<file path="src/rtl/smc_rd_strobe_lite19_if.sv">
// Request/strobe bundle for the SMC read strobe sequencer.
// The master drives the request and the external data bus; the slave is the sequencer.
interface smc_rd_strobe_lite19_if #(
  parameter int DW   = 32,
  parameter int WS_W = 4
);
  logic            rd_req19;
  logic            rd_ack19;
  logic [3:0]      r_cs19;
  logic [1:0]      r_oe_setup19;
  logic [WS_W-1:0] r_oe_wait19;
  logic [1:0]      r_turn19;
  logic [DW-1:0]   smc_data_in19;
  logic [3:0]      smc_n_cs19;
  logic            smc_n_oe19;
  logic [DW-1:0]   rd_data19;
  logic            rd_valid19;
  logic            rd_busy19;

  modport master (
    output rd_req19, r_cs19, r_oe_setup19, r_oe_wait19, r_turn19, smc_data_in19,
    input  rd_ack19, smc_n_cs19, smc_n_oe19, rd_data19, rd_valid19, rd_busy19
  );

  modport slave (
    input  rd_req19, r_cs19, r_oe_setup19, r_oe_wait19, r_turn19, smc_data_in19,
    output rd_ack19, smc_n_cs19, smc_n_oe19, rd_data19, rd_valid19, rd_busy19
  );
endinterface

</file>
<file path="src/rtl/smc_rd_strobe_lite19.sv">
// Read strobe sequencer: IDLE -> SETUP -> STROBE -> TURN with registered CS/OE outputs.
// Optional macro SMC_RD_INREG_EN adds an input register on the read data bus (+1 cycle latency).
module smc_rd_strobe_lite19 #(
  parameter int DW   = 32,
  parameter int WS_W = 4
) (
  input logic                   sys_clk19,
  input logic                   sys_reset19,
  smc_rd_strobe_lite19_if.slave bus
);
  localparam int CW = WS_W + 1;

  typedef enum logic [1:0] {
    ST_IDLE,
    ST_SETUP,
    ST_STROBE,
    ST_TURN
  } state_t;

  state_t          state_q, state_d;
  logic [CW-1:0]   cnt_q, cnt_d;
  logic [3:0]      cs_q, cs_d;
  logic [WS_W-1:0] wait_q, wait_d;
  logic [1:0]      turn_q, turn_d;
  logic [3:0]      n_cs_q;
  logic            n_oe_q;
  logic [DW-1:0]   rd_data_q;
  logic            rd_valid_q;
  logic            accept;
  logic            last_cnt;
  logic            capture;
  logic            cap_en;
  logic [DW-1:0]   cap_data;

  assign accept   = bus.rd_req19 && (state_q == ST_IDLE);
  assign last_cnt = (cnt_q == CW'(1));
  assign capture  = (state_q == ST_STROBE) && last_cnt;

  always_comb begin
    state_d = state_q;
    cnt_d   = cnt_q;
    cs_d    = cs_q;
    wait_d  = wait_q;
    turn_d  = turn_q;
    case (state_q)
      ST_IDLE: begin
        if (accept) begin
          cs_d   = bus.r_cs19;
          wait_d = bus.r_oe_wait19;
          turn_d = bus.r_turn19;
          if (bus.r_oe_setup19 != 2'd0) begin
            state_d = ST_SETUP;
            cnt_d   = CW'(bus.r_oe_setup19);
          end else begin
            state_d = ST_STROBE;
            cnt_d   = CW'(bus.r_oe_wait19) + CW'(1);
          end
        end
      end
      ST_SETUP: begin
        if (last_cnt) begin
          state_d = ST_STROBE;
          cnt_d   = CW'(wait_q) + CW'(1);
        end else begin
          cnt_d = cnt_q - CW'(1);
        end
      end
      ST_STROBE: begin
        if (last_cnt) begin
          if (turn_q != 2'd0) begin
            state_d = ST_TURN;
            cnt_d   = CW'(turn_q);
          end else begin
            state_d = ST_IDLE;
          end
        end else begin
          cnt_d = cnt_q - CW'(1);
        end
      end
      ST_TURN: begin
        if (last_cnt) begin
          state_d = ST_IDLE;
        end else begin
          cnt_d = cnt_q - CW'(1);
        end
      end
      default: state_d = ST_IDLE;
    endcase
  end

`ifdef SMC_RD_INREG_EN
  logic [DW-1:0] din_q;
  logic          cap_pend_q;

  // The bus is registered unconditionally; capture uses the copy taken at the last STROBE edge.
  always_ff @(posedge sys_clk19) begin
    if (sys_reset19) begin
      din_q      <= '0;
      cap_pend_q <= 1'b0;
    end else begin
      din_q      <= bus.smc_data_in19;
      cap_pend_q <= capture;
    end
  end

  assign cap_en   = cap_pend_q;
  assign cap_data = din_q;
`else
  assign cap_en   = capture;
  assign cap_data = bus.smc_data_in19;
`endif

  // Strobes come from the next state so they change on the same edge as the FSM.
  always_ff @(posedge sys_clk19) begin
    if (sys_reset19) begin
      state_q    <= ST_IDLE;
      cnt_q      <= '0;
      cs_q       <= '0;
      wait_q     <= '0;
      turn_q     <= '0;
      n_cs_q     <= 4'hF;
      n_oe_q     <= 1'b1;
      rd_data_q  <= '0;
      rd_valid_q <= 1'b0;
    end else begin
      state_q    <= state_d;
      cnt_q      <= cnt_d;
      cs_q       <= cs_d;
      wait_q     <= wait_d;
      turn_q     <= turn_d;
      n_cs_q     <= ((state_d == ST_SETUP) || (state_d == ST_STROBE)) ? ~cs_d : 4'hF;
      n_oe_q     <= (state_d != ST_STROBE);
      rd_valid_q <= cap_en;
      if (cap_en) begin
        rd_data_q <= cap_data;
      end
    end
  end

  assign bus.rd_ack19   = (state_q == ST_IDLE);
  assign bus.rd_busy19  = (state_q != ST_IDLE);
  assign bus.smc_n_cs19 = n_cs_q;
  assign bus.smc_n_oe19 = n_oe_q;
  assign bus.rd_data19  = rd_data_q;
  assign bus.rd_valid19 = rd_valid_q;
endmodule

</file>
<file path="src/flat_wrapper.sv">
// flat-port wrapper written by rule: the top's interface ports become plain ports
module smc_rd_strobe_lite19_flat 
#(
  parameter int DW   = 32,
  parameter int WS_W = 4
)
  (sys_clk19, sys_reset19, bus_rd_req19, bus_r_cs19, bus_r_oe_setup19, bus_r_oe_wait19, bus_r_turn19, bus_smc_data_in19, bus_rd_ack19, bus_smc_n_cs19, bus_smc_n_oe19, bus_rd_data19, bus_rd_valid19, bus_rd_busy19);
  smc_rd_strobe_lite19_if #(.DW(DW), .WS_W(WS_W)) bus_i ();
  input logic sys_clk19;
  input logic sys_reset19;
  input wire logic [$bits(bus_i.rd_req19)-1:0] bus_rd_req19;
  input wire logic [$bits(bus_i.r_cs19)-1:0] bus_r_cs19;
  input wire logic [$bits(bus_i.r_oe_setup19)-1:0] bus_r_oe_setup19;
  input wire logic [$bits(bus_i.r_oe_wait19)-1:0] bus_r_oe_wait19;
  input wire logic [$bits(bus_i.r_turn19)-1:0] bus_r_turn19;
  input wire logic [$bits(bus_i.smc_data_in19)-1:0] bus_smc_data_in19;
  output wire logic [$bits(bus_i.rd_ack19)-1:0] bus_rd_ack19;
  output wire logic [$bits(bus_i.smc_n_cs19)-1:0] bus_smc_n_cs19;
  output wire logic [$bits(bus_i.smc_n_oe19)-1:0] bus_smc_n_oe19;
  output wire logic [$bits(bus_i.rd_data19)-1:0] bus_rd_data19;
  output wire logic [$bits(bus_i.rd_valid19)-1:0] bus_rd_valid19;
  output wire logic [$bits(bus_i.rd_busy19)-1:0] bus_rd_busy19;
  assign bus_i.rd_req19 = bus_rd_req19;
  assign bus_i.r_cs19 = bus_r_cs19;
  assign bus_i.r_oe_setup19 = bus_r_oe_setup19;
  assign bus_i.r_oe_wait19 = bus_r_oe_wait19;
  assign bus_i.r_turn19 = bus_r_turn19;
  assign bus_i.smc_data_in19 = bus_smc_data_in19;
  assign bus_rd_ack19 = bus_i.rd_ack19;
  assign bus_smc_n_cs19 = bus_i.smc_n_cs19;
  assign bus_smc_n_oe19 = bus_i.smc_n_oe19;
  assign bus_rd_data19 = bus_i.rd_data19;
  assign bus_rd_valid19 = bus_i.rd_valid19;
  assign bus_rd_busy19 = bus_i.rd_busy19;
  smc_rd_strobe_lite19 #(.DW(DW), .WS_W(WS_W)) u_core (.sys_clk19(sys_clk19), .sys_reset19(sys_reset19), .bus(bus_i));
endmodule
</file>
<file path="config.mk">
export PLATFORM = asap7
export DESIGN_NAME = smc_rd_strobe_lite19_flat
export DESIGN_NICKNAME = d
export VERILOG_FILES = /design/src/rtl/smc_rd_strobe_lite19_if.sv /design/src/rtl/smc_rd_strobe_lite19.sv /design/src/flat_wrapper.sv
export SDC_FILE = /design/constraint.sdc
export NUM_CORES = 1
export LEC_CHECK = 0
export BUFFER_PORTS_ARGS = -buffer_cell BUFx2_ASAP7_75t_R
export CORE_MARGIN = 1.5
export CORE_UTILIZATION = 25
export CORNER = TC
export CTS_CLUSTER_DIAMETER = 8
export CTS_CLUSTER_SIZE = 20
export DETAILED_ROUTE_END_ITERATION = 8
export GPL_ROUTABILITY_DRIVEN = 0
export GPL_TIMING_DRIVEN = 1
export SYNTH_ARGS = -nofsm -noshare
export SYNTH_HDL_FRONTEND = slang
export SYNTH_SLANG_ARGS = --single-unit
export TNS_END_PERCENT = 5
</file>
<file path="constraint.sdc">
# times in ps, capacitances in fF
create_clock -name sys_clk19 -period 826 [get_ports sys_clk19]
set_input_delay 165.2 -clock sys_clk19 [delete_from_list [all_inputs] [get_ports sys_clk19]]
set_output_delay 165.2 -clock sys_clk19 [all_outputs]
set_load 5 [all_outputs]
</file>
<file path="asap7_excerpts/config.mk">
# Excerpt of asap7/config.mk
# The design's config.mk overrides what is set with ?=.
export DONT_USE_CELLS          = *x1p*_ASAP7* *xp*_ASAP7*
export DONT_USE_CELLS          += SDF* ICG*
export IO_PLACER_H             ?= M4
export IO_PLACER_V             ?= M5
export PLACE_DENSITY ?= 0.60
export MIN_ROUTING_LAYER       ?= M2
export MIN_CLK_ROUTING_LAYER   ?= M4
export MAX_ROUTING_LAYER       ?= M7
</file>
<file path="asap7_excerpts/tech.lef">
# Excerpt of asap7/lef/asap7_tech_1x_201209.lef
LAYER M2
  TYPE ROUTING ;
  DIRECTION HORIZONTAL ;
  WIDTH 0.018 ;
  PITCH 0.045 0.036 ;
END M2
LAYER M3
  TYPE ROUTING ;
  DIRECTION VERTICAL ;
  PITCH 0.036 ;
  WIDTH 0.018 ;
END M3
LAYER M4
  TYPE ROUTING ;
  DIRECTION HORIZONTAL ;
  PITCH 0.048 ;
  WIDTH 0.024 ;
END M4
LAYER M5
  TYPE ROUTING ;
  DIRECTION VERTICAL ;
  PITCH 0.048 ;
  WIDTH 0.024 ;
END M5
LAYER M6
  TYPE ROUTING ;
  DIRECTION HORIZONTAL ;
  PITCH 0.064 ;
  WIDTH 0.032 ;
END M6
LAYER M7
  TYPE ROUTING ;
  DIRECTION VERTICAL ;
  PITCH 0.064 ;
  WIDTH 0.032 ;
  TYPE ROUTING ;
  DIRECTION VERTICAL ;
END M7
# Excerpt of asap7/lef/asap7sc7p5t_28_R_1x_220121a.lef
SITE asap7sc7p5t
  CLASS CORE ;
  SIZE 0.054 BY 0.270 ;
END asap7sc7p5t
</file>
<file path="asap7_excerpts/setRC.tcl">
# Excerpt of asap7/setRC.tcl
# Resistance in kohm and capacitance in fF, per um of wire. Final timing uses extracted values instead.
set_layer_rc -layer M2 -resistance 4.62311E-02 -capacitance 1.84542E-01
set_layer_rc -layer M3 -resistance 3.63251E-02 -capacitance 1.53955E-01
set_layer_rc -layer M4 -resistance 2.03083E-02 -capacitance 1.89434E-01
set_layer_rc -layer M5 -resistance 1.93005E-02 -capacitance 1.71593E-01
set_layer_rc -layer M6 -resistance 1.18619E-02 -capacitance 1.76146E-01
set_layer_rc -layer M7 -resistance 1.25311E-02 -capacitance 1.47030E-01
set_wire_rc -signal -resistance 3.23151E-02 -capacitance 1.73323E-01
set_wire_rc -clock -resistance 5.13971E-02 -capacitance 1.44549E-01
</file>
<file path="asap7_excerpts/cells.lib">
/* Excerpt of the cell library that the flow read, with its values unchanged. Cells: for some kinds
   of gate, the type with the most total area after synthesis of run 1. It also covers part of the
   worst setup path after synthesis of run 1. Delay tables are given for some arcs of that path.
   Further tables are examples, with their first few index points only. All files have the units and
   conditions of the first. Everything else is left out. */
/* asap7/lib/NLDM/asap7sc7p5t_INVBUF_RVT_TT_nldm_220122.lib.gz */
library (asap7sc7p5t_INVBUF_RVT_TT_nldm_211120) {
  delay_model : table_lookup;
  capacitive_load_unit (1,ff);
  leakage_power_unit : "1pW";
  time_unit : "1ps";
  voltage_unit : "1V";
  nom_temperature : 25;
  nom_voltage : 0.7;
  operating_conditions (PVT_0P7V_25C) {
    process : 1;
    temperature : 25;
    voltage : 0.7;
  }
  lu_table_template (delay_template_7x7_x1) {
    variable_1 : input_net_transition;
    variable_2 : total_output_net_capacitance;
  }
  cell (BUFx2_ASAP7_75t_R) {
    area : 0.0729;
    pin (Y) {
      direction : output;
      function : "A";
      timing () {
        related_pin : "A";
        timing_sense : positive_unate;
        timing_type : combinational;
        cell_fall (delay_template_7x7_x1) {
          index_1 ("5, 10, 20, 40, 80, 160, 320");
          index_2 ("1.44, 2.88, 5.76, 11.52, 23.04, 46.08, 92.16");
          values ( \
            "18.469, 21.5177, 26.7805, 36.4587, 55.2937, 92.8053, 167.651", \
            "20.1543, 23.2247, 28.4881, 38.1668, 57.0363, 94.5265, 169.396", \
            "23.8343, 26.8191, 32.0155, 41.7962, 60.6564, 98.2173, 173.081", \
            "30.2713, 33.4216, 38.7057, 48.4234, 67.1997, 104.667, 179.54", \
            "39.1506, 42.5447, 48.1008, 57.9234, 76.8625, 114.324, 189.127", \
            "51.4428, 55.2048, 61.1634, 71.2342, 90.1515, 127.804, 202.553", \
            "67.8243, 72.1925, 78.8022, 89.4095, 108.375, 145.638, 220.33" \
          );
        }
      }
    }
    pin (A) {
      direction : input;
      capacitance : 0.534279;
      rise_capacitance : 0.534279;
      fall_capacitance : 0.53423;
    }
  }
  cell (INVx1_ASAP7_75t_R) {
    area : 0.04374;
    pin (Y) {
      direction : output;
      function : "!A";
      timing () {
        related_pin : "A";
        timing_sense : negative_unate;
        timing_type : combinational;
        cell_fall (delay_template_7x7_x1) {
          index_1 ("5, 10, 20, 40, 80, 160, 320");
          index_2 ("0.72, 1.44, 2.88, 5.76, 11.52, 23.04, 46.08");
          values ( \
            "6.00518, 8.39622, 13.0781, 22.4237, 41.1426, 78.379, 153.031", \
            "7.71302, 10.1596, 14.8368, 24.1492, 42.761, 80.0613, 154.617", \
            "10.1061, 13.3743, 18.4017, 27.697, 46.399, 83.5346, 158.105", \
            "13.269, 17.8226, 24.5832, 35.049, 53.655, 90.7296, 165.181", \
            "17.3575, 23.7179, 33.1966, 47.1425, 68.0362, 105.158, 179.514", \
            "22.5185, 31.2389, 44.3655, 63.7283, 92.1292, 134.491, 208.906", \
            "28.6074, 40.4989, 58.5851, 85.3283, 124.678, 182.428, 267.697" \
          );
        }
      }
    }
    pin (A) {
      direction : input;
      capacitance : 0.619928;
      rise_capacitance : 0.619928;
      fall_capacitance : 0.619647;
    }
  }
}
/* asap7/lib/NLDM/asap7sc7p5t_OA_RVT_TT_nldm_211120.lib.gz */
library (asap7sc7p5t_OA_RVT_TT_nldm_211120) {
  power_lut_template (power_template_7x7_x1) {
    variable_1 : input_transition_time;
    variable_2 : total_output_net_capacitance;
  }
  cell (OA211x2_ASAP7_75t_R) {
    area : 0.11664;
    leakage_power () {
      value : 158.446;
    }
    pin (Y) {
      direction : output;
      function : "(A1 * B * C) + (A2 * B * C)";
      internal_power () {
        related_pin : "C";
        when : "(!A1 * A2 * B)";
        rise_power (power_template_7x7_x1) {
          index_1 ("5, 10");
          index_2 ("1.44, 2.88, 5.76");
          values ( \
            "0.182451, 0.188444, 0.196101", \
            "0.18054, 0.186668, 0.194851" \
          );
        }
      }
    }
    pin (A1) {
      direction : input;
      capacitance : 0.488092;
      rise_capacitance : 0.483123;
      fall_capacitance : 0.488092;
    }
    pin (A2) {
      direction : input;
      capacitance : 0.516908;
      rise_capacitance : 0.516651;
      fall_capacitance : 0.516908;
    }
    pin (B) {
      direction : input;
      capacitance : 0.393812;
      rise_capacitance : 0.393812;
      fall_capacitance : 0.387549;
    }
    pin (C) {
      direction : input;
      capacitance : 0.404454;
      rise_capacitance : 0.404454;
      fall_capacitance : 0.395856;
    }
  }
}
/* asap7/lib/NLDM/asap7sc7p5t_SEQ_RVT_TT_nldm_220123.lib */
library (asap7sc7p5t_SEQ_RVT_TT_nldm_220123) {
  power_lut_template (passive_power_template_7x1) {
    variable_1 : input_transition_time;
  }
  cell (DFFHQNx1_ASAP7_75t_R) {
    area : 0.2916;
    leakage_power () {
      value : 229.737;
    }
    pin (QN) {
      direction : output;
      function : "IQN";
    }
    pin (CLK) {
      direction : input;
      capacitance : 0.474736;
      rise_capacitance : 0.474467;
      fall_capacitance : 0.474736;
      internal_power () {
        when : "(!D * !QN)";
        fall_power (passive_power_template_7x1) {
          index_1 ("5, 10");
          values ( \
            "0.573837, 0.570405" \
          );
        }
      }
    }
    pin (D) {
      direction : input;
      capacitance : 0.558822;
      rise_capacitance : 0.558822;
      fall_capacitance : 0.555706;
    }
    ff (IQN,IQNN) {
      clocked_on : "CLK";
      next_state : "!D";
    }
  }
}
/* asap7/lib/NLDM/asap7sc7p5t_SIMPLE_RVT_TT_nldm_211120.lib.gz */
library (asap7sc7p5t_SIMPLE_RVT_TT_nldm_211120) {
  cell (NAND2x1_ASAP7_75t_R) {
    area : 0.08748;
    leakage_power () {
      value : 91.2355;
    }
    pin (Y) {
      direction : output;
      function : "(!A) + (!B)";
    }
    pin (A) {
      direction : input;
      capacitance : 0.990183;
      rise_capacitance : 0.990183;
      fall_capacitance : 0.953971;
    }
    pin (B) {
      direction : input;
      capacitance : 0.990331;
      rise_capacitance : 0.988843;
      fall_capacitance : 0.990331;
    }
  }
}
</file>
## Word-level counts from Yosys, hierarchy flattened

Cells that the tools add are included.

- Flip-flop bits (word level): 55
- Latch bits: 0
- RAM bits: 0
- Memory bits (read-only): 0
- Input bits: 47
- Output and inout bits: 40
- Logic and storage cells: 50
- Memories: 0

- Add/subtract/negate cells: 3
- Multiply operators: 0
- Div/mod/pow operators: 0
- Magnitude comparators: 0
- Eq/ne operators: 10
- Shift-type cells: 0
- Muxes and demuxes: 16
- Bitwise gates (word level): 2
- Reductions and logical operators: 10

Operators with widths:

| operator | count |
|---|---|
| 2-to-1 mux 5 bit | 6 |
| one-hot mux 5 bit (4 select lines) | 1 |
| 2-to-1 mux 2 bit | 6 |
| adder 4 x 1 -> 5 bit (second input constant) | 2 |
| 2-to-1 mux 4 bit | 2 |
| one-hot mux 2 bit (4 select lines) | 1 |
| == test 2 bit (second input constant) | 3 |
| nonzero test 2 bit | 3 |
| == test 5 x 1 -> 1 bit (second input constant) | 1 |
| subtractor 5 x 1 -> 5 bit (second input constant) | 1 |
| == test 2 x 1 -> 1 bit (second input constant) | 2 |
| inequality test 2 bit (second input constant) | 2 |
| NOT 4 bit | 1 |
| inequality test 3 bit (second input constant) | 1 |
| AND reduction 3 bit | 1 |
| logical AND 1 bit | 2 |
| logical NOT 2 bit | 1 |
| inequality test 2 x 1 -> 1 bit (second input constant) | 1 |
| AND reduction 2 bit | 1 |
| OR reduction 2 bit | 1 |
| logical OR 1 bit | 1 |
| NOT 1 bit | 1 |

## Longest topological paths before layout

Gate-level depths: netlist of run 1.

- Word-level depth: 8
- Mapped depth: 9
- Mapped depth without buffers: 6

## Worst setup path before layout of run 1

Ideal clock, no wire load.

- Path kind: input-to-reg
- Start: in sys_reset19
- End: reg u_core.n_cs_q[1] (netlist: u_core.bus.smc_n_cs19[1])
- Setup time: 20.7 ps
- Data arrival time: 298.7 ps
- Required time: 805.3 ps
- Slack: 506.6 ps
- Stages: 6
- Buffers on the path: 3
- Cell sequence: BUFx2 > INVx1 > BUFx2 > OA211x2 > BUFx3 > NAND2x1

- Cells in the longest elaborated chain, start to end: 1

RTL lines:

| element | line | RTL |
|---|---|---|
| from (decl) | flat_wrapper.sv:10 | `input logic sys_reset19;` |
| OR reduction 2 bit (no source line) | n/a |  |
| to (signal assigned) | smc_rd_strobe_lite19.sv:131 | `n_cs_q <= ((state_d == ST_SETUP) \|\| (state_d == ST_STROBE)) ? ~cs_d : 4'hF;` |
| to (decl) | smc_rd_strobe_lite19.sv:25 | `logic [3:0] n_cs_q;` |

Every way passes these cells.
A chain may end at the register's enable or synchronous reset.

## Worst setup path after layout of run 1

- Start: reg u_core.state_q[1]
- End: out bus_rd_ack19

- Cells in the longest elaborated chain, start to end: 1

RTL lines:

| element | line | RTL |
|---|---|---|
| from (decl) | smc_rd_strobe_lite19.sv:20 | `state_t state_q, state_d;` |
| from (signal assigned) | smc_rd_strobe_lite19.sv:126 | `state_q <= state_d;` |
| logical NOT 2 bit | smc_rd_strobe_lite19.sv:140 | `assign bus.rd_ack19 = (state_q == ST_IDLE);` |
| to (decl) | flat_wrapper.sv:17 | `output wire logic [$bits(bus_i.rd_ack19)-1:0] bus_rd_ack19;` |

Every way passes these cells.

## Cells and area after synthesis of run 1, for the excerpt's cell types

Cells by type:

| cell type | count | total area (µm²) |
|---|---|---|
| DFFHQNx1 | 55 | 16.038 |
| OA211x2 | 46 | 5.365 |
| NAND2x1 | 54 | 4.724 |
| INVx1 | 44 | 1.925 |
| BUFx2 | 10 | 0.729 |
| types not in the excerpt (25) | 69 | 7.946 |
| all cells | 278 | 36.727 |

## Cell delays on the worst setup path before layout of run 1

Ideal clock, no wire load.

- Path kind: input-to-reg
- Arrival at the input port: 165.2 ps

Arc by arc:

| cell type | timing arc | transitions | input transition (ps) | fanout | load capacitance (fF) | arc delay (ps) | arrival at the output (ps) |
|---|---|---|---|---|---|---|---|
| BUFx2 | A->Y | rise->rise | 0.0 | 5 | 4.88 | 22.9 | 188.1 |
| INVx1 | A->Y | rise->fall | 25.2 | 3 | 1.33 | 14.0 | 202.0 |
| BUFx2 | A->Y | fall->fall | 15.1 | 10 | 4.68 | 28.3 | 230.4 |
| OA211x2 | C->Y | fall->fall | 20.2 | 1 | 0.63 | 39.9 | 270.2 |
| BUFx3 | A->Y | fall->fall | 12.8 | 2 | 1.55 | 19.5 | 289.8 |
| NAND2x1 | B->Y | fall->rise | 8.4 | 1 | 0.56 | 8.9 | 298.7 |

- Data arrival time: 298.7 ps
- Required time: 805.3 ps
- Slack: 506.6 ps

==> results of run 1 <==
[metal layers]
metal / wire length (um) / share of wire / up-vias
M4: 83 / 0.11 / 49
M3: 304 / 0.41 / 150
M1: - / - / 1059
M5: 44 / 0.060 / 0
M6: 0 / 0 / 0
M7: 0 / 0 / -
M2: 304 / 0.41 / 1297
[cell families after synthesis]
group | count (synthesis) | share of synthesized area
simple gates | 76 | 0.1890
compound gates | 72 | 0.2199
buf+inv | 66 | 0.1159
flops | 55 | 0.4367
xor+xnor | 8 | 0.03493
fa+ha+maj | 1 | 0.003573
[final timing paths]
check	start	end	slack (ps)	cells after the start
worst min-delay path	u_core.cs_q[2]	u_core.cs_q[2]	80	2
worst max register to register	u_core.cnt_q[1]	u_core.bus.rd_data19[16]	461	6
worst min register to register	u_core.cs_q[2]	u_core.cs_q[2]	80	2
worst max-delay path	u_core.state_q[1]	bus_rd_ack19	428	3
[tightest hold or removal path, cell delays in order (launching register included)]
cell,delay [ps]
DFFHQNx1,54
NAND2x1,9
OA211x2,34
[cells in the final DEF (no fill, tap or decap)]
cell type  count
BUFx10         1
BUFx3          1
BUFx2         87
AO21x1        11
OR2x2          1
OAI21x1        2
MAJx2          1
OA21x2         5
XOR2x2         4
XNOR2x2        4
NOR3x1         1
BUFx4          5
AO32x1         4
INVx1         44
AOI21x1        1
NAND2x1       54
AND2x2         1
OAI22x1        1
BUFx24         1
OR3x1          5
AND3x1         5
AND4x1         1
DFFHQNx1      55
NOR2x1         4
AND4x2         1
AO22x1         1
INVx4          1
OA211x2       46
NAND2x2        3
AO221x1        1
[report_power, final]
part	leakage (nW)	internal, mW	switching (mW)
sequential	12.2	0.0862	0.00521
clock	1.69	0.0293	0.0254
combinational	26.3	0.0204	0.0213
total	40.1	0.136	0.0520
[flip-flops by register name, summed over array words and instances, names as in the netlist]
register and count:
u_core.bus.rd_data19 32, u_core.bus.rd_valid19 1, u_core.bus.smc_n_cs19 4, u_core.bus.smc_n_oe19 1, u_core.cnt_q 5, u_core.cs_q 4, u_core.state_q 2, u_core.turn_q 2
u_core.wait_q 4
[cell type report]
cell class,count,share of cell area
Tap cell,88,0.05750
Timing Repair Buffer,87,0.1424
Clock buffer,8,0.02744
Multi-Input combinational cell,157,0.3682
Inverter,45,0.04508
Sequential cell,55,0.3594
==> metrics.csv, run 1 <==
metric,value,unit
# diodes,0,
std cell rows,44,
"count leader, synth",DFFHQNx1,
Max-Cap Viols,0,
Most Crowded Layer GR,M2,
Hold WS,79.77,ps
"Design Area, Final",44.63,um^2
Synth top cells by count,"DFFHQNx1, NAND2x1, OA211x2, INVx1, AO21x1",
minimum clock period,398.5,ps
Initial Util,0.2556,
final core utilization,0.3106,
grt M2 use,0.08731,
"Avg Cell Area, Syn",0.1321,um^2
Area contributors post-synth,"DFFHQNx1, OA211x2, NAND2x1",
Max Fclk,2510,MHz
crit path max fanout,9,
Post-DP Area,43.40,um^2
final worst-path setup slack,427.5,ps
family with the most delay on the worst path,flip-flops,
CTS Buf Count,5,
worst vdd ir,979.1,uV
number of buffers and inverters on the critical path,2,
Buffers on Ports,86,
hold-fix buffers at CTS,0,
DIE HEIGHT,15.12,um
Syn Std Cell Area,36.73,um^2
Tot GR Track Use,0.03996,
Total Die Area,228.6,um^2
WL/cell,1.673,um
Placed Cells,432,
arrival time worst endpoint,233,ps
first-pass GRT wire length,1.193,mm
setup TNS,0,ps
Final period util,0.4824,
final WL,736,um
leakage,40.11,nW
overall power,0.1880,mW
CP Cell Sequence,NAND2x2 > INVx4 > BUFx2,
DRC,0,
Seq. cell area,16.04,um^2
CTS clock-pin slew for the worst setup and hold paths,32,ps
total number of vias,2555,
DP Wirelength,545.8,um
final setup fails,0,
1st-pass router iterations,3,
top_reg_cell synth,DFFHQNx1,
cell count after synthesis,278,
Crit-path slowest cell,DFFHQNx1,
status,"finished, final reports clean",
RSZ-0062 raised after global routing,false,
Synth async-reset ratio,0,
post-cts resize count,0,
DRT antenna net count,0,
I/O Pins,87,
Power Density,4212,nW/um^2
Worst EP required,661,ps
share of layout cells above drive strength 1,0.4602,
core area,143.7,um^2
"Slew Viols, Final",0,
# nets final,398,
worst stage delay on the critical path,87,ps
Critical Path End Type,output port,
register bit count reported by yosys,55,
Fill cells,681,
postcts setup bufs,0,
largest net degree at the start of global routing,66,
clk buf depth,2,
Worst Skew,4.097,ps
multi-input logic area,16.43,um^2
Area Overhead vs Synth,21.52,%
worst rel slew slack,0.1605,
Initial DRC Count,54,
pre-CTS setup slack,394.7,ps
final cell count without fillers,440,
Clock Tree Root,BUFx4,
"Seq/Total Area, Yosys",0.4367,
largest area contributor in the netlist,DFFHQNx1,
vias per cell,5.807,
Die W,15.12,um
global-route track usage on M4,0.02312,
synth warn,1,
worst-skew pair later-pin latency,60,ps
Synth cell types,30,
final global-route overflow total,0,
final-report hold violation count,0,
Yosys top cell area share,0.4367,
kind of critical path,flop to output port,
syn_nets,325,
M3 usage in global routing,0.06857,
number of global-route vias before repair,2580,
CP startpoint kind,flop,
H-tree depth,2,
Worst Tran Pin Value,268.6,ps
Hold Crit Class,flop to flop,
clk sinks,55,
CTS tree,built,
(Power assumes the default switching activity.)
==> run 2, diff against run 1 <==
--- a/config.mk
+++ b/config.mk
@@ -5,6 +5,7 @@
 export SDC_FILE = /design/constraint.sdc
 export NUM_CORES = 1
 export LEC_CHECK = 0
+export ABC_AREA = 1
 export BUFFER_PORTS_ARGS = -buffer_cell BUFx2_ASAP7_75t_R
 export CORE_MARGIN = 1.5
 export CORE_UTILIZATION = 25
==> constraint.sdc (replaced) <==
# times in ps, capacitances in fF
create_clock -name sys_clk19 -period 390 [get_ports sys_clk19]
set_input_delay 78 -clock sys_clk19 [delete_from_list [all_inputs] [get_ports sys_clk19]]
set_output_delay 78 -clock sys_clk19 [all_outputs]
set_load 5 [all_outputs]
==> metrics.csv, run 2 <==
metric,value,unit,change
share of layout cells above drive strength 1,0.3977,,was 0.4602
crit path launch,u_core.state_q[0],,was u_core.state_q[1]
Tot GR Track Use,0.04179,,was 0.03996
clk sinks,55,,unchanged
DRC,0,,unchanged
DIE HEIGHT,16.08,um,was 15.12 um
final worst-path setup slack,56.62,ps,was 427.5 ps
post-cts resize count,0,,unchanged
clk buf depth,2,,unchanged
"count leader, synth",INVx1,,was DFFHQNx1
setup TNS,0,ps,unchanged
CTS Buf Count,5,,unchanged
Seq. cell area,16.04,um^2,unchanged
I/O Pins,87,,unchanged
WL/cell,1.672,um,was 1.673 um
Initial Util,0.2589,,was 0.2556
multi-input logic area,20.78,um^2,was 16.43 um^2
leakage,43.42,nW,was 40.11 nW
core area,165.1,um^2,was 143.7 um^2
cell count after synthesis,350,,was 278
final global-route overflow total,0,,unchanged
largest area contributor in the netlist,DFFHQNx1,,unchanged
Die W,16.08,um,was 15.12 um
# diodes,0,,unchanged
vias per cell,5.487,,was 5.807
largest net degree at the start of global routing,35,,was 66
Placed Cells,516,,was 432
Syn Std Cell Area,42.76,um^2,was 36.73 um^2
"most common cell after layout, fill and taps aside",INVx1,,was BUFx2
Yosys top cell area share,0.3750,,was 0.4367
std cell rows,47,,was 44
worst-skew pair later-pin latency,62,ps,was 60 ps
CP startpoint kind,flop,,unchanged
Synth cell types,28,,was 30
synth warn,1,,unchanged
CTS tree,built,,unchanged
worst rel slew slack,0.4760,,was 0.1605
max reg flops,32,,unchanged
"Avg Cell Area, Syn",0.1222,um^2,was 0.1321 um^2
CTS clock-pin slew for the worst setup and hold paths,34,ps,was 32 ps
Area contributors post-synth,"DFFHQNx1, AOI21x1, OA21x2",,"was DFFHQNx1, OA211x2, NAND2x1"
Initial DRC Count,32,,was 54
Worst Skew,4.097,ps,about the same
final WL,876,um,was 736 um
final-report hold violation count,0,,unchanged
hold-fix buffers at CTS,0,,unchanged
pre-CTS setup slack,81.87,ps,was 394.7 ps
Clock Tree Root,BUFx4,,unchanged
H-tree depth,2,,unchanged
hold path start,bus_smc_data_in19[20],,was u_core.cs_q[2]
Final period util,0.8548,,
syn_nets,397,,was 325
most frequent cells in the layout,"INVx1, BUFx2, DFFHQNx1",,"was BUFx2, DFFHQNx1, NAND2x1"
DRT antenna net count,0,,unchanged
total number of vias,2875,,was 2555
Synth async-reset ratio,0,,unchanged
Synth top cells by count,"INVx1, DFFHQNx1, AOI21x1, OA21x2, NOR2x1",,"was DFFHQNx1, NAND2x1, OA211x2, INVx1, AO21x1"
Max Fclk,3000,MHz,
Total Die Area,258.5,um^2,was 228.6 um^2
RSZ-0062 raised after global routing,false,,unchanged
kind of critical path,flop to output port,,unchanged
Fill cells,748,,was 681
minimum clock period,333.4,ps,
Hold Crit Class,input port to flop,,was flop to flop
status,"finished, final reports clean",,unchanged
number of global-route vias before repair,2748,,was 2580
first-pass GRT wire length,1.385,mm,was 1.193 mm
final setup fails,0,,unchanged
postcts setup bufs,0,,unchanged
top_reg_cell synth,DFFHQNx1,,unchanged
register bit count reported by yosys,55,,unchanged
final core utilization,0.3097,,was 0.3106
"Slew Viols, Final",0,,unchanged
Power Density,9164,nW/um^2,was 4212 nW/um^2
Area Overhead vs Synth,19.60,%,was 21.52%
DP Wirelength,697.5,um,was 545.8 um
"Seq/Total Area, Yosys",0.3750,,was 0.4367
reg2reg start,u_core.state_q[0],,was u_core.cnt_q[1]
Worst Tran Pin Value,167.7,ps,was 268.6 ps
FF-to-FF setup slack,77,ps,was 461 ps
1st-pass router iterations,2,,was 3
crit path max fanout,7,,was 9
Critical Path End Type,output port,,unchanged
Worst EP required,312,ps,was 661 ps
final cell count without fillers,524,,was 440
# nets final,476,,was 398
arrival time worst endpoint,255,ps,was 233 ps
Max-Cap Viols,0,,unchanged
Buffers on Ports,86,,unchanged
worst vdd ir,2092,uV,was 979.1 uV
[run 2: cell type report]
class | count | share of cell area
Inverter | 91 | 0.07925
Clock buffer | 5 | 0.009977
Multi-Input combinational cell | 186 | 0.4062
Sequential cell | 55 | 0.3136
Tap cell | 94 | 0.05359
Timing Repair Buffer | 90 | 0.1317
Clock inverter | 3 | 0.005701
[run 2: routing by layer]
| layer | wire (um) | track usage | vias up | part of all wire |
|---|---|---|---|---|
| M7 | 0 | 0 | - | 0 |
| M6 | 0 | 0 | 0 | 0 |
| M5 | 44 | 0.01443 | 2 | 0.050 |
| M4 | 105 | 0.02865 | 50 | 0.12 |
| M3 | 360 | 0.07057 | 150 | 0.41 |
| M2 | 366 | 0.09268 | 1440 | 0.42 |
| M1 | - | - | 1233 | - |
[run 2: metrics by stage]
stage | area (um^2) | total power, mW | hold slack, ps
after floorplan | 42.76 | 0.3632 | 76.39
after global placement | 50.34 | 0.3877 | 67.28
after detailed placement | 50.34 | 0.3883 | 67.06
after CTS | 51.15 | 0.4732 | 41.80
after global routing | 51.15 | 0.4860 | 39.16
final | 51.15 | 0.4687 | 42.89
[run 2: cell families after synthesis]
family	after synthesis	synth area share
and+or+nand+nor	64	0.1585
buffers and inverters	109	0.1391
AOI/OAI and AO/OA	115	0.3011
DFF	55	0.3750
xor gates and xnor gates	7	0.02625
[run 2: path summary, 6_finish.rpt]
kind | cells after the start | end
max | 3 | bus_rd_ack19
min | 4 | u_core.bus.rd_data19[20]
max reg2reg | 7 | u_core.bus.rd_data19[9]
min reg2reg | 2 | u_core.bus.rd_data19[31]
[run 2: worst max-delay path: stages, from the launching register on]
cell and delay [ps]:
DFFHQNx1 88, NAND2x2 46, INVx2 23, BUFx2 33
[run 2: power breakdown]
| part | switching [mW] | internal (mW) | leakage [nW] |
|---|---|---|---|
| clock network | 0.0605 | 0.0282 | 0.955 |
| registers | 0.0140 | 0.193 | 12.2 |
| logic | 0.107 | 0.0659 | 30.3 |
==> run 3, diff against run 2 <==
--- a/config.mk
+++ b/config.mk
@@ -6,7 +6,8 @@
 export NUM_CORES = 1
 export LEC_CHECK = 0
 export ABC_AREA = 1
-export BUFFER_PORTS_ARGS = -buffer_cell BUFx2_ASAP7_75t_R
+export BUFFER_PORTS_ARGS = -buffer_cell BUFx3_ASAP7_75t_R
+export CORE_ASPECT_RATIO = 1.25
 export CORE_MARGIN = 1.5
 export CORE_UTILIZATION = 25
 export CORNER = TC
==> metrics.csv, run 3 (synthesis gave the netlist of run 2 again) <==
metric,value,unit,change
clock network power share,0.225,,was 0.189
arrival time worst endpoint,248,ps,was 255 ps
CTS Buf Count,5,,unchanged
Max Fclk,3065,MHz,was 3000 MHz
# diodes,0,,unchanged
worst-skew pair later-pin latency,61,ps,was 62 ps
Die W,14.70,um,was 16.08 um
"most common cell after layout, fill and taps aside",BUFx3,,was INVx1
Net Sw Frac,0.3586,,was 0.3879
Placed Cells,527,,was 516
number of buffers and inverters on the critical path,2,,unchanged
final WL,879,um,was 876 um
# nets final,475,,was 476
WL/cell,1.643,um,was 1.672 um
family with the most delay on the worst path,flip-flops,,unchanged
CP startpoint kind,flop,,unchanged
number of global-route vias before repair,2981,,was 2748
hold path start,bus_smc_data_in19[10],,was bus_smc_data_in19[20]
H-tree depth,2,,unchanged
DR top layer,M5,,
M4 WL post-DR,64,um,was 105 um
status,"finished, final reports clean",,unchanged
Worst Skew,4.891,ps,was 4.097 ps
core area,166.9,um^2,was 165.1 um^2
DRC,0,,unchanged
minimum clock period,326.3,ps,was 333.4 ps
Total Die Area,259.0,um^2,was 258.5 um^2
CP Cell Sequence,NAND2x2 > INVx2 > BUFx3,,was NAND2x2 > INVx2 > BUFx2
CTS tree,built,,unchanged
Initial Util,0.2562,,was 0.2589
"Design Area, Final",52.97,um^2,was 51.15 um^2
Hold Crit Depth,4,,unchanged
Clock Tree Root,BUFx4,,unchanged
Post-DP Area,51.80,um^2,was 50.34 um^2
leakage,47.75,nW,was 43.42 nW
kind of critical path,flop to output port,,unchanged
R2R depth,7,,unchanged
switching power,0.1787,mW,was 0.1818 mW
DIE HEIGHT,17.62,um,was 16.08 um
I/O Pins,87,,unchanged
Max-Cap Viols,0,,unchanged
DP Wirelength,708.3,um,was 697.5 um
final cell count without fillers,535,,was 524
FF-to-FF setup slack,73,ps,was 77 ps
CTS clock-pin slew for the worst setup and hold paths,33,ps,was 34 ps
clk buf depth,2,,unchanged
Sequential Power Share,0.415,,was 0.441
setup TNS,0,ps,unchanged
share of layout cells above drive strength 1,0.3963,,was 0.3977
post-route M2 wirelength,307,um,was 366 um
RSZ-0062 raised after global routing,false,,unchanged
Initial DRC Count,33,,was 32
final-report hold violation count,0,,unchanged
"Slew Viols, Final",0,,unchanged
Int Pwr,0.3194,mW,was 0.2869 mW
final setup fails,0,,unchanged
Worst Tran Pin Value,154.6,ps,was 167.7 ps
largest net degree at the start of global routing,65,,was 35
Tot GR Track Use,0.04303,,was 0.04179
worst vdd ir,2447,uV,was 2092 uV
DRT antenna net count,0,,unchanged
most frequent cells in the layout,"BUFx3, INVx1, DFFHQNx1",,"was INVx1, BUFx2, DFFHQNx1"
vias per cell,5.409,,was 5.487
Critical Path End Type,output port,,unchanged
1st-pass router iterations,2,,unchanged
Crit-path slowest cell,DFFHQNx1,,unchanged
Hold Crit Class,input port to flop,,unchanged
postcts setup bufs,0,,unchanged
total number of vias,2894,,was 2875
hold-fix buffers at CTS,0,,unchanged
WL M3,436,um,was 360 um
Buffers on Ports,86,,unchanged
RR Endpoint,u_core.bus.rd_data19[5],,was u_core.bus.rd_data19[9]
worst stage delay on the critical path,87,ps,was 88 ps
Worst EP required,312,ps,about the same
reg2reg start,u_core.state_q[0],,unchanged
Fill cells,773,,was 748
std cell rows,53,,was 47
Area Overhead vs Synth,23.87,%,was 19.60%
final global-route overflow total,0,,unchanged
first-pass GRT wire length,1.415,mm,was 1.385 mm
clk sinks,55,,unchanged
hold path endpoint,u_core.bus.rd_data19[10],,was u_core.bus.rd_data19[20]
multi-input logic area,20.78,um^2,unchanged
Comb pwr share,0.359,,was 0.370
crit path max fanout,7,,unchanged
Power Density,9404,nW/um^2,was 9164 nW/um^2
max reg flops,32,,unchanged
post-cts resize count,0,,unchanged
worst rel slew slack,0.5170,,was 0.4760
Final period util,0.8367,,was 0.8548
Seq. cell area,16.04,um^2,unchanged
[run 3: cell count changes in the layout (fill, tap and decap cells not counted), sizes merged]
cell  change
BUF       +1
INV       -2
[run 3: cell type report]
type / count / area share
flip-flops and latches: 55 / 0.3028
inverters: 91 / 0.07652
well taps: 106 / 0.05835
multi-input cells: 186 / 0.3922
repair buffers: 89 / 0.1481
clock buffers: 7 / 0.02009
clock inverters: 1 / 0.001927
[run 3: worst max path at each step]
stage                           start                        to  cells after the start
floorplan             u_core.cnt_q[1]  u_core.bus.smc_n_cs19[0]                      9
global placement    u_core.state_q[0]   u_core.bus.rd_data19[4]                      7
detailed placement  u_core.state_q[0]   u_core.bus.rd_data19[7]                      7
CTS                 u_core.state_q[0]              bus_rd_ack19                      3
global route        u_core.state_q[0]              bus_rd_ack19                      3
finish              u_core.state_q[0]              bus_rd_ack19                      3
[run 3: tightest hold or removal path, cell delays in order]
cell and delay, ps:
BUFx3 13, INVx1 8, AOI21x1 9, OA21x2 16
[run 3: power groups by stage]
stage	clock (mW)	combinational, mW	sequential [mW]
floorplan	0	0.152	0.211
global placement	0	0.179	0.214
detailed placement	0	0.180	0.215
CTS	0.116	0.181	0.207
global route	0.120	0.188	0.208
finish	0.112	0.179	0.207
[run 3: metal layers]
metal | vias to the layer above | global-route usage
M7 | - | 0
M6 | 0 | 0
M3 | 128 | 0.09046
M4 | 69 | 0.01898
M1 | 1231 | -
M2 | 1466 | 0.07894
M5 | 0 | 0.02150
[run 3: through the flow]
stage / setup slack, ps / util / hold slack, ps / power, mW
floorplan: 139.4 / - / 76.39 / 0.3632
detailed placement: 89.16 / 0.3104 / 67.38 / 0.3945
CTS: 59.95 / 0.3173 / 41.00 / 0.5035
finish: 63.71 / 0.3173 / 42.43 / 0.4981
global placement: 93.28 / 0.3104 / 68.13 / 0.3936
global route: 50.27 / 0.3173 / 39.60 / 0.5161
